--- src/rtl/stack_unit.sv ---
// Operand stack with single-port storage, sequenced by a small FSM per request.
// Ack latency 1..5 cycles after req depending on pops/push; req ignored while busy.
module stack_unit #(
    parameter int WIDTH = 8,
    parameter int DEPTH = 16
) (
    input  logic                     clk,
    input  logic                     reset,
    input  logic                     req,
    input  logic                     ALUSrc,
    input  logic                     RegWrite,
    input  logic                     push_only,
    input  logic [WIDTH-1:0]         wb_data,
    output logic [WIDTH-1:0]         opa,
    output logic [WIDTH-1:0]         opb,
    output logic                     opnd_valid,
    output logic                     ack,
    output logic                     err,
    output logic                     busy,
    output logic [$clog2(DEPTH):0]   sp,
    output logic                     empty,
    output logic                     full
);

    localparam int AW = $clog2(DEPTH);

    typedef enum logic [2:0] {
        IDLE,
        RD_A,
        RD_B,
        EXEC,
        WRITE,
        DONE,
        ERR
    } state_t;

    state_t state, state_nxt;

    logic             need_two;
    logic             push_res;
    logic [WIDTH-1:0] data_q;
    logic [WIDTH-1:0] mem [DEPTH];
    logic [AW-1:0]    sp_lo;
    logic [AW-1:0]    rd_addr;
    logic [WIDTH-1:0] rd_dat;
    logic [AW:0]      need_req;
    logic [AW:0]      need_cnt;

    assign sp_lo    = sp[AW-1:0];
    // One read port shared by both operand reads: top in RD_A, second in RD_B.
    assign rd_addr  = sp_lo - ((state == RD_B) ? AW'(2) : AW'(1));
    assign rd_dat   = mem[rd_addr];
    assign need_req = ALUSrc ? (AW+1)'(1) : (AW+1)'(2);
    assign need_cnt = need_two ? (AW+1)'(2) : (AW+1)'(1);

    always_ff @(posedge clk or posedge reset) begin
        if (reset) begin
            state <= IDLE;
        end else begin
            state <= state_nxt;
        end
    end

    always_comb begin
        state_nxt = state;
        case (state)
            IDLE: begin
                if (req) begin
                    if (push_only) begin
                        state_nxt = full ? ERR : WRITE;
                    end else if (sp < need_req) begin
                        state_nxt = ERR;
                    end else begin
                        state_nxt = RD_A;
                    end
                end
            end
            RD_A:    state_nxt = need_two ? RD_B : EXEC;
            RD_B:    state_nxt = EXEC;
            EXEC:    state_nxt = push_res ? WRITE : DONE;
            WRITE:   state_nxt = DONE;
            DONE:    state_nxt = IDLE;
            ERR:     state_nxt = IDLE;
            default: state_nxt = IDLE;
        endcase
    end

    always_ff @(posedge clk or posedge reset) begin
        if (reset) begin
            sp       <= '0;
            opa      <= '0;
            opb      <= '0;
            need_two <= 1'b0;
            push_res <= 1'b0;
            data_q   <= '0;
        end else begin
            case (state)
                IDLE: begin
                    if (req) begin
                        need_two <= ~ALUSrc;
                        push_res <= RegWrite;
                        if (push_only) begin
                            data_q <= wb_data;
                        end
                    end
                end
                RD_A: begin
                    opa <= rd_dat;
                    if (!need_two) begin
                        opb <= '0;
                    end
                end
                RD_B: opb <= rd_dat;
                EXEC: begin
                    sp     <= sp - need_cnt;
                    data_q <= wb_data;
                end
                WRITE: sp <= sp + (AW+1)'(1);
                default: ;
            endcase
        end
    end

    // Storage is deliberately left out of reset.
    always_ff @(posedge clk) begin
        if (state == WRITE) begin
            mem[sp_lo] <= data_q;
        end
    end

    assign opnd_valid = (state == EXEC);
    assign ack        = (state == DONE) || (state == ERR);
    assign err        = (state == ERR);
    assign busy       = (state != IDLE);
    assign empty      = (sp == '0);
    assign full       = (sp == (AW+1)'(DEPTH));

endmodule

--- config.mk ---
export PLATFORM = ihp-sg13g2
export DESIGN_NAME = stack_unit
export DESIGN_NICKNAME = d
export VERILOG_FILES = /design/src/rtl/stack_unit.sv
export SDC_FILE = /design/constraint.sdc
export NUM_CORES = 1
export LEC_CHECK = 0
export ABC_AREA = 1
export ABC_CLOCK_PERIOD_IN_PS = 1330
export BUFFER_PORTS_ARGS = -buffer_cell sg13g2_buf_2
export CAP_MARGIN = 30
export CORE_MARGIN = 24
export CORE_UTILIZATION = 45
export CTS_BUF_LIST = sg13g2_buf_2
export DETAILED_ROUTE_END_ITERATION = 8
export PLACE_DENSITY = 0.7
export SETUP_SLACK_MARGIN = 0.5
export SLEW_MARGIN = 15
export SYNTH_ARGS = -nofsm -noshare
export SYNTH_HDL_FRONTEND = slang
export SYNTH_SLANG_ARGS = --single-unit
--- constraint.sdc ---
create_clock -name clk -period 1.33 [get_ports clk]
set_input_delay 0.1995 -clock clk [delete_from_list [all_inputs] [get_ports clk]]
set_output_delay 0.1995 -clock clk [all_outputs]
set_load 0.05 [all_outputs]
# Word level (Yosys, flattened, before mapping)
# Memory sizes are Yosys's and may differ from the RTL's.
# Index checks and enable logic that the tools add are counted.
op_classes:
  order_cmp: 1
  eq_ne: 10
  reduce_logical: 10
  add_sub_neg: 3
  bitwise: 1
  mux: 18
ops:
  columns: ["op", "n"]
  rows:
  - ["$pmux 8 s2", 2]
  - ["$mux 8", 3]
  - ["$pmux 3 s5", 1]
  - ["$pmux 5 s2", 1]
  - ["$eq 3x3->1 const B", 3]
  - ["$mux 3", 3]
  - ["$mux 2", 4]
  - ["$eq 3x2->1 const B", 2]
  - ["$ne 2x2->1 const B", 3]
  - ["$reduce_bool 2->1", 3]
  - ["$add 5x1->5 const B", 1]
  - ["$eq 5x5->1 const B", 1]
  - ["$logic_not 5->1", 1]
  - ["$lt 5x2->1", 1]
  - ["$sub 5x2->5", 1]
  - ["$mux 1", 4]
  - ["$reduce_and 2->1", 2]
  - ["$sub 4x2->4", 1]
  - ["$eq 3x1->1 const B", 1]
  - ["$logic_not 3->1", 1]
  - ["$reduce_and 3->1", 1]
  - ["$reduce_bool 3->1", 1]
  - ["$logic_or 1x1->1", 1]
  - ["$not 1->1", 1]
word_totals:
  mem_count: 1
  register_bits: 34
  in_bits: 14
  out_inout_bits: 27
  ramBits: 128
  wordCells: 51
memory_table:
  columns: ["name", "words", "width", "read_ports", "rd_clocked_by_memory_dff", "write_ports", "line", "rtl"]
  rows:
  - ["mem", 16, 8, 1, 0, 1, "42", "logic [WIDTH-1:0] mem [DEPTH];"]

# Logic depth before layout (Yosys ltp)
# Gate-level depths: netlist of the first run.
depth:
  ltp_word: 6
  ltp_mapped: 15
  mapped_depth_nobuf: 13

# Worst setup path after synthesis of the first run
# Ideal clock, no wire load.
synth_path:
  kind: "flip-flop to flip-flop"
  from: "reg sp[0]"
  to: "reg opa[6]"
  n_path_buf: 4
  t_required_ns: 1.212
  path_slack_ns: -0.058
  arrival_time_ns: 1.270
  stages_incl_launch_ff: 15
  setup_ns: 0.118
  synth_period_minus_slack_ns: 1.388
  path_cell_list: "dfrbpq_1 buf_2 nand2_2 nand3_1 buf_4 nand2_2 buf_8 buf_8 nand2b_1 nand3_1 nand3_1 nand3_1 nand2_2 nand2_1 nand2_1"
synth_via:
  elab_chain_cells: 2
synth_rtl:
  columns: ["item", "line", "rtl"]
  rows:
  - ["from (decl)", "20", "output logic [$clog2(DEPTH):0] sp,"]
  - ["from (signal assigned)", "115", "sp <= sp - need_cnt;"]
  - ["from (signal assigned)", "118", "WRITE: sp <= sp + (AW+1)'(1);"]
  - ["$sub 4x2->4", "51", "assign rd_addr = sp_lo - ((state == RD_B) ? AW'(2) : AW'(1));"]
  - ["$mem_v2 16x8", null, null]
  - ["to (signal assigned)", "108", "opa <= rd_dat;"]
  - ["to (decl)", "14", "output logic [WIDTH-1:0] opa,"]
# No other way between the ends.
# A chain may end at the register's enable or synchronous reset.

# Worst setup path in the final report of the first run
layout_path:
  from: "reg state[2]"
  to: "reg opb[5]"
layout_via:
  elab_chain_cells: 5
  elab_cells_between_ends: 9
  cone_classes: "add/sub: 1; eq/ne: 3; mux: 2; reduce/logical: 2; memory: 1"
layout_rtl:
  columns: ["item", "line", "rtl"]
  rows:
  - ["from (decl)", "37", "state_t state, state_nxt;"]
  - ["from (signal assigned)", "60", "state <= state_nxt;"]
  - ["$eq 3x2->1", "51, 97", null]
  - ["$mux 2", "51", null]
  - ["$sub 4x2->4", "51", null]
  - ["$mem_v2 16x8", null, null]
  - ["$pmux 8 s2", "97", "case (state)"]
  - ["to (signal assigned)", "113", "RD_B: opb <= rd_dat;"]
  - ["to (decl)", "15", "output logic [WIDTH-1:0] opb,"]
# Parallel ways exist; a longest one is shown, timed or not.

==> flow_summary.toml, run 1 <==
[route]
drt_pass1_iterations = 4
detail_route.wl_per_cell_um = 24.1
drtIter0Drc = 437
viasPerCell = 5.53
vias = 7319
drc = 0
ant_nets = 0
wirelength_um = 31900

[worst_setup_path]
worst-r2r-cell-count = 13
path_cells = "inv_4, nand3_1, nand2_2, buf_2, nand2_2, buf_8, buf_2, o21ai_1, nand2_1, a21oi_2, nand3b_1, nand3_1, nand2_1"
worstPathRequired_ns = 1.65
r2r_slack_ns = -0.19
cp-start-kind = "flip-flop"
critPathSlowestCell = "dfrbpq_2"
endpoint_kind = "flip-flop"
worstPathArrival_ns = 1.84
setup.worst_path.class = "flip-flop to flip-flop"
r2r-end = "opb[5]"
rr_startpoint = "state[2]"
cp_slowest_stage_delay_ns = 0.21
critPathMaxFanout = 8

[floorplanning]
row_count = 47
die_height_um = 228
initial_core_util_pct = 45.7
die_w_um = 228
coreArea_um2 = 32000
nWellTaps = 0
die_area_um2 = 52100
pin_count = 41

[layout]
fin_util_pct = 61.3
n_antenna_cell = 0
drive_gt1_share_pct = 24.6
fin_cells = 1323
fin_nets = 1336
syn_to_final_growth_pct = 34.0

[sta]
rsz0062_at_grt = "true"
final.period_utilization_pct = 114
drv_fanout = 1
slew_violations = 0
tightest_slew_ns = 0.280
hold_viol_final = 0
fmaxAchievable_mhz = 659
whs_ns = 0.292
min_period_ns = 1.52
max-slew-margin-rel_pct = 88.8
skew_ns = 0.0222
setup_viol = 115
tns_ns = -7.62
finalWorstSetupSlack_ns = -0.188

[placed_design]
place_hpwl_um = 22400
dp_cells = 1183
portBuffers = 40
place.gp.congestion = 0.538

[grt]
antenna_found_initial = 0
grt_pass1_vias = 7402
overflow = 0
grtUsageTotal_pct = 8.06
grt_max_degree = 17
grt_pass1_wl_um = 48400

[logic_synthesis]
avgSynthCellArea_um2 = 15.7
synth_most_common_cell = "nand2_1"
synth_top_cells_by_area = "dfrbpq_1 54%, nand2_1 11%, o21ai_1 9.6%"
ys_types = 25
syn_area_um2 = 14600
synth_top_area_share_pct = 54.2
syn_inst = 934
yosysSeqAreaShare_pct = 54.2
synth.largest_area_cell = "dfrbpq_1"
yosys_warnings = 1
yosys_register_bits = 162
synth_top_flop_cell = "dfrbpq_1"
yosys-top-cells-count = "227 x nand2_1, 162 x dfrbpq_1, 155 x o21ai_1, 90 x nand3_1, 78 x nand2b_1"

[clock_tree]
cts.htree.levels = 5
cts_buffers = 49
insertion_delay_ns = 0.45
clock_path_buffers = 3
cts_tree = "built"
clkTransAtPathRegs_ns = 0.06
cts.sinks = 162
cts_root_buf = "buf_2"

[pwr]
p_leak_nw = 913
p_total_mw = 22.9
peakVddDrop_v = 0.0234
power_density_nw_per_um2 = 1170

[min_path]
whs_path_depth = 2
hold-path-endpoint = "mem[3][2]"
min_from = "mem[3][2]"
hold_class = "flip-flop to flip-flop"

[flow_run]
maxCapViolations = 0

[run_status]
outcome = "finished, violations left"
violations = "fanout limit, setup timing"
-- layer usage --
layer	track usage, %	wire length (µm)	vias to the layer above
Metal5	0	17	-
Metal4	0.136	1120	2
Metal3	13.5	14200	152
Metal2	19.2	16500	3341
Metal1	-	-	3824
-- state kept, by name, indices dropped and copies added (netlist names) --
register,cells
push_res,1
sp,5
state,3
need_two,1
data_q,8
opb,8
opa,8
mem,128
-- critical path, delay by kind of cell (launching register included) --
family                 cells  cell delay, ns
AO/OA/AOI/OAI              2            0.22
buffers and inverters      4            0.33
flip-flops                 1            0.21
AND/OR/NAND/NOR            7            0.66
-- report_power, final --
| part | switching [mW] | internal (mW) |
|---|---|---|
| clock | 1.15 | 0.745 |
| sequential | 0.701 | 9.27 |
| combinational | 6.02 | 5.04 |
| total | 7.87 | 15.0 |
-- worst max-delay path by stage --
stage / start / to / slack [ns] / cells past startpoint
floorplan: sp[0] / opa[1] / 0.05 / 14
global placement: state[0] / opa[7] / -0.18 / 12
detailed placement: state[0] / opa[7] / -0.18 / 12
global route: state[1] / opa[3] / -0.29 / 14
finish: state[2] / opb[5] / -0.19 / 13
CTS: state[2] / opa[0] / -0.13 / 13
-- cell type report --
class / instances / area (µm²)
fill: 1656 / 12400
sequential: 162 / 7980
multi-input combinational: 660 / 5860
timing repair buffer: 274 / 4070
tie: 128 / 929
clock buffer: 50 / 454
inverter: 47 / 314
clock inverter: 2 / 10.9
-- kinds of logic (layout without fill, tap and decap cells) --
| kind of cell | after synthesis | count (layout) | share of synthesized area [%] |
|---|---|---|---|
| AOI/OAI and AO/OA | 194 | 194 | 12.1 |
| buffers and inverters | 111 | 373 | 6.97 |
| muxes | 1 | 1 | 0.124 |
| DFF | 162 | 162 | 54.2 |
| other | 1 | 128 | 0.0496 |
| and+or+nand+nor | 459 | 459 | 25.9 |
| xor gates and xnor gates | 6 | 6 | 0.595 |
-- placed cells by master (no fill, tap or decap), types with 22 or more instances in the layout --
cell	n
a21oi_1	27
buf_1	100
buf_2	95
buf_8	91
dfrbpq_1	140
dfrbpq_2	22
inv_1	33
nand2_1	204
nand2_2	49
nand2b_1	78
nand3_1	90
o21ai_1	155
tiehi	128
-- stage by stage --
| stage | setup WS [ns] | cell area, µm² |
|---|---|---|
| after floorplan | 0.0545 | 15700 |
| after global placement | -0.179 | 16800 |
| after detailed placement | -0.178 | 16800 |
| after CTS | -0.134 | 18900 |
| after global routing | -0.293 | 19600 |
| final | -0.188 | 19600 |
-- timing repair --
action	CTS	global route
pin swaps	35	47
hold buffers	12	1
setup buffers	49	26
resized for setup	154	63
gates cloned	0	0
endpoints found under the setup margin	189	189
endpoints found under the hold margin	13	3
Power figures use the tool's default switching activity.
==> run 2: changes to the inputs <==
--- a/config.mk
+++ b/config.mk
@@ -9,11 +9,12 @@
 export ABC_CLOCK_PERIOD_IN_PS = 1330
 export BUFFER_PORTS_ARGS = -buffer_cell sg13g2_buf_2
 export CAP_MARGIN = 30
-export CORE_MARGIN = 24
+export CORE_MARGIN = 20
 export CORE_UTILIZATION = 45
 export CTS_BUF_LIST = sg13g2_buf_2
 export DETAILED_ROUTE_END_ITERATION = 8
 export PLACE_DENSITY = 0.7
+export REMOVE_ABC_BUFFERS = 1
 export SETUP_SLACK_MARGIN = 0.5
 export SLEW_MARGIN = 15
 export SYNTH_ARGS = -nofsm -noshare
==> run 2 against run 1 <==
Net effect: the flow still finishes with violations (fanout limit, setup timing); hold slack worse by 0.22 ns; non-clock buffer count is 2 higher; clock skew is 0.0057 ns higher; combinational power hardly changed; register-to-register slack worse by 0.10 ns; sequential cell count stayed put; core utilization is 0.070 points lower; clock-buffer cell count is 1 lower; total power is 0.66% lower; worst setup slack worse by 0.10 ns; sequential power hardly changed.
==> flow_summary.toml, run 2 (synthesis results as in run 1) <==
[floorplanning]
coreArea_um2 = 31300
nWellTaps = 0
initial_core_util_pct = 46.7
die_height_um = 220
pin_count = 41
die_w_um = 220
row_count = 46
die_area_um2 = 48500

[layout]
syn_to_final_growth_pct = 31.0
fin_nets = 1338
fillers = 1622
drive_gt1_share_pct = 22.7
n_antenna_cell = 0
largest_reg_flops = 128
top_register = "mem"
fin_cells = 1324
layout_common_cells = "212 x nand2_1, 155 x o21ai_1, 139 x dfrbpq_1"
mostFrequentLayoutCell = "nand2_1"

[sta]
drv_fanout = 1
final.period_utilization_pct = 122
tns_ns = -5.23
tightest_slew_ns = 0.301
finalWorstSetupSlack_ns = -0.288
hold_viol_final = 0
setup_viol = 102
slew_violations = 0
max-slew-margin-rel_pct = 88.0
rsz0062_at_grt = "true"
fmaxAchievable_mhz = 618
min_period_ns = 1.62
skew_ns = 0.0279

[grt]
overflow = 0
grt_pass1_vias = 7497
grtUsageTotal_pct = 9.12
grt_pass1_wl_um = 50600
grt_max_degree = 17
antenna_found_initial = 0

[worst_setup_path]
worstPathRequired_ns = 1.66
cp-start-kind = "flip-flop"
rr_startpoint = "state[2]"
worstPathArrival_ns = 1.95
setup.worst_path.class = "flip-flop to flip-flop"
endpoint_kind = "flip-flop"
r2r-end = "opa[3]"
critPathMaxFanout = 8
worst-r2r-cell-count = 11
r2r_slack_ns = -0.29

[pwr]
peakVddDrop_v = 0.0146
p_total_mw = 22.8
power_density_nw_per_um2 = 1190
p_leak_nw = 887

[placed_design]
portBuffers = 40
place_hpwl_um = 23700
place.gp.congestion = 0.471
dp_cells = 1214

[run_status]
outcome = "finished, violations left"
violations = "fanout limit, setup timing"

[route]
drtIter0Drc = 403
wl_metal4_um = 1970
detail_route.wl_per_cell_um = 25.6
routed-wl-metal3_um = 14100
drt_pass1_iterations = 4
ant_nets = 0
vias = 7559
drc = 0
viasPerCell = 5.71
wirelength_um = 33900
drt-metal2-wl_um = 17600

[clock_tree]
cts_tree = "built"
cts_buffers = 49
cts.sinks = 162
cts.htree.levels = 5
clkTransAtPathRegs_ns = 0.07
cts_root_buf = "buf_2"
clock_path_buffers = 3
insertion_delay_ns = 0.45

[flow_run]
maxCapViolations = 0

[min_path]
hold_class = "primary input to async pin"
## run 2: cell types whose count changed in the layout (fill, tap and decap cells not counted), moves of 7 or more
cell and delta:
buf_8 -22, buf_4 +10, buf_2 +9, nand2_1 +8, nand2_2 -8, buf_1 +7
## run 2: metal layers
layer   part of all wire (%)  up-vias  track usage (%)
Metal5                  0.36        -                0
Metal4                   5.8       14            0.411
Metal3                    42      297             14.3
Metal2                    52     3417             22.7
Metal1                     -     3831                -
## run 2: how the worst max path moves through the flow
| stage | slack (ns) | cells past startpoint | startpoint | to |
|---|---|---|---|---|
| floorplan | -0.60 | 11 | sp[0] | opa[1] |
| global placement | -0.15 | 11 | state[2] | opb[3] |
| detailed placement | -0.22 | 11 | state[2] | opb[3] |
| CTS | -0.13 | 15 | state[2] | opb[2] |
| global route | -0.33 | 13 | state[0] | opa[3] |
| finish | -0.29 | 11 | state[2] | opa[3] |
## run 2: final cells by class
class                      instances  area (µm²)  area share [%]
clock inverter                     2        10.9          0.0568
sequential                       162        7980            41.6
multi-input combinational        660        5790            30.2
tie                              128         929            4.85
clock buffer                      49         445            2.32
timing repair buffer             276        3730            19.5
inverter                          47         285            1.49
## run 2: repair_timing
action	4_1_cts	5_1_grt
hold buffers	11	1
pin swaps	23	15
hold endpoints to repair	13	3
setup buffers	35	12
gates resized for setup	157	22
endpoints found under the setup margin	189	189
## run 2: per-stage QoR
step / setup slack [ns] / area (µm²) / hold slack (ns) / util [%]
after CTS: -0.128 / 18900 / 0.00170 / 60.4
final: -0.288 / 19200 / 0.0703 / 61.3
after detailed placement: -0.215 / 17100 / 0.280 / 54.7
after floorplan: -0.602 / 14800 / 0.266 / -
after global placement: -0.145 / 17100 / 0.275 / 54.7
after global routing: -0.332 / 19200 / 0.0329 / 61.3
## run 2: critical path: stages, from the launching register on
cell,delay (ns)
dfrbpq_2,0.23
inv_4,0.03
nand3_1,0.12
nand2_2,0.09
nand3_1,0.12
nand2_2,0.14
buf_4,0.15
a21oi_1,0.05
o21ai_1,0.18
nand3b_1,0.20
nand3_1,0.11
nand2_1,0.08
## run 2: power by group
part | internal [mW] | switching (mW)
clock | 0.732 | 1.20
combinational | 4.85 | 5.97
sequential | 9.26 | 0.759
total | 14.8 | 7.92
==> run 3: changes to the inputs <==
--- a/config.mk
+++ b/config.mk
@@ -10,10 +10,10 @@
 export BUFFER_PORTS_ARGS = -buffer_cell sg13g2_buf_2
 export CAP_MARGIN = 30
 export CORE_MARGIN = 20
-export CORE_UTILIZATION = 45
+export CORE_UTILIZATION = 56
 export CTS_BUF_LIST = sg13g2_buf_2
 export DETAILED_ROUTE_END_ITERATION = 8
-export PLACE_DENSITY = 0.7
+export PLACE_DENSITY = 0.84
 export REMOVE_ABC_BUFFERS = 1
 export SETUP_SLACK_MARGIN = 0.5
 export SLEW_MARGIN = 15
==> run 3 against run 2 <==
Net effect: the run still ends with fanout limit, setup timing unresolved; wire length increased by 52%; sequential power about the same; critical path depth increased by 3; non-clock buffer count increased by 40; worst setup slack got worse by 0.37 ns; critical path type unchanged; critical endpoint is now opb[0]; largest cell class unchanged.
==> flow_summary.toml, run 3 (synthesis results as in run 1) <==
[floorplanning]
row_count = 42
die_height_um = 202
pin_count = 41
initial_core_util_pct = 57.1
die_w_um = 202
die_area_um2 = 40700
nWellTaps = 0
coreArea_um2 = 25600

[worst_setup_path]
crit_path_frequent_cell = "buf_8"
r2r-end = "opb[0]"
endpoint_kind = "flip-flop"
worst-r2r-cell-count = 14
rr_startpoint = "state[0]"
critPathSlowestCell = "dfrbpq_2"
critPathMaxFanout = 5
cp_num_buf_inv = 5
path_delay_family = "simple AND/OR/NAND/NOR gates"
worstPathArrival_ns = 2.33
cp-start-kind = "flip-flop"
setup.worst_path.class = "flip-flop to flip-flop"
worstPathRequired_ns = 1.67
path_cells = "inv_2, nand3_1, nand2_2, nand2_2, buf_2, buf_8, buf_8, buf_8, o21ai_1, nand2_1, a21oi_2, nand3b_1, nand3_1, nand2_1"
cp_slowest_stage_delay_ns = 0.24
r2r_slack_ns = -0.66

[sta]
final.period_utilization_pct = 150
min_period_ns = 1.99
fmaxAchievable_mhz = 503
skew_ns = 0.0662
max-slew-margin-rel_pct = 87.1
slew_violations = 0
tightest_slew_ns = 0.324
whs_ns = 0.0602
finalWorstSetupSlack_ns = -0.659
rsz0062_at_grt = "true"
hold_viol_final = 0
setup_viol = 167
drv_fanout = 1

[placed_design]
placed_area_um2 = 17000
post-place-ws_ns = -0.172
dp_cells = 1203
place_hpwl_um = 23400
place.gp.congestion = 0.480
portBuffers = 40

[grt]
antenna_found_initial = 0
grt_max_degree = 17
grt_pass1_wl_um = 59800
grtUsageTotal_pct = 13.0
overflow = 0
grt_pass1_vias = 8100

[layout]
largest_reg_flops = 128
mostFrequentLayoutCell = "nand2_1"
fin_cells = 1364
layout_common_cells = "164 x nand2_1, 155 x o21ai_1, 138 x dfrbpq_1"
stdcell_area_um2 = 20500
n_antenna_cell = 0
top_register = "mem"
drive_gt1_share_pct = 30.3
fin_util_pct = 80.2
fin_nets = 1378
syn_to_final_growth_pct = 40.4

[route]
ant_nets = 0
vias = 9806
detail_route.wl_per_cell_um = 37.6
drtIter0Drc = 1403
viasPerCell = 7.19
routed-wl-metal3_um = 16200
drt-metal2-wl_um = 21300
wirelength_um = 51300
drt_pass1_iterations = 5
wl_metal4_um = 13500
drc = 0

[run_status]
violations = "fanout limit, setup timing"
outcome = "finished, violations left"

[clock_tree]
cts_buffers = 49
cts_tree = "built"
cts.sinks = 162
clkTransAtPathRegs_ns = 0.12
insertion_delay_ns = 0.50
cts.htree.levels = 5
clock_path_buffers = 3
cts_root_buf = "buf_2"

[pwr]
p_leak_nw = 536
power_density_nw_per_um2 = 1280
peakVddDrop_v = 0.0207

[flow_run]
maxCapViolations = 0

[min_path]
hold_class = "primary input to async pin"
==> run 3: cell count changes in the layout (fill, tap and decap cells not counted), moves of 2 or more <==
| cell | change |
|---|---|
| buf_1 | +8 |
| a21oi_1 | -19 |
| a21oi_2 | +19 |
| nand2_2 | +48 |
| buf_8 | +27 |
| buf_16 | +9 |
| buf_4 | -7 |
| buf_2 | +3 |
| nor2_1 | -10 |
| nor2_2 | +10 |
| inv_1 | -2 |
| nand2_1 | -48 |
==> run 3: layout make-up <==
type                            count  area, µm²
Tie cell                          128        929
Fill cell                         808       5070
Inverter                           47        303
Multi-Input combinational cell    660       6110
Clock buffer                       49        445
Clock inverter                      2       10.9
Sequential cell                   162       7980
Timing Repair Buffer              316       4760
==> run 3: timing repair <==
item                       4_1_cts  5_1_grt
setup endpoints to repair      189      189
pin swaps                       56       54
gates resized for setup        205      131
hold endpoints to repair        13        1
setup buffers                   52       46
hold buffers                    11        1
==> run 3: layer usage <==
metal | GRT usage [%] | share of wire [%] | vias up
Metal5 | 0 | 0.65 | -
Metal4 | 5.05 | 26 | 94
Metal3 | 16.2 | 32 | 1330
Metal2 | 33.3 | 41 | 4481
Metal1 | - | - | 3901
==> run 3: worst reg2reg max path, delay by kind of cell (launching register included) <==
kind / cells / stage delay [ns]
AO/OA/AOI/OAI: 2 / 0.23
buffers and inverters: 5 / 0.40
AND/OR/NAND/NOR: 7 / 0.96
flip-flops: 1 / 0.24
==> run 3: where the power goes <==
part | internal [mW] | switching [mW]
clock network | 0.737 | 1.36
logic | 6.00 | 7.96
registers | 9.25 | 1.02
total | 16.0 | 10.3
==> run 3: how the worst max path moves through the flow <==
stage | startpoint | end | slack [ns] | cells after the start
3_3_place_gp | state[2] | opb[5] | -0.16 | 12
4_1_cts | state[0] | opa[2] | -0.12 | 14
2_1_floorplan | sp[0] | opa[1] | -0.60 | 11
3_5_place_dp | state[2] | opa[5] | -0.17 | 12
6_report | state[0] | opb[0] | -0.66 | 14
5_1_grt | state[0] | opb[0] | -0.67 | 16
==> run 3: through the flow <==
step / total power [mW] / setup TNS [ns]
2_1_floorplan: 14.9 / -10.05
6_report: 26.3 / -42.79
4_1_cts: 22.6 / -1.69
3_5_place_dp: 19.0 / -2.76
5_1_grt: 26.9 / -48.34
3_3_place_gp: 18.8 / -1.81
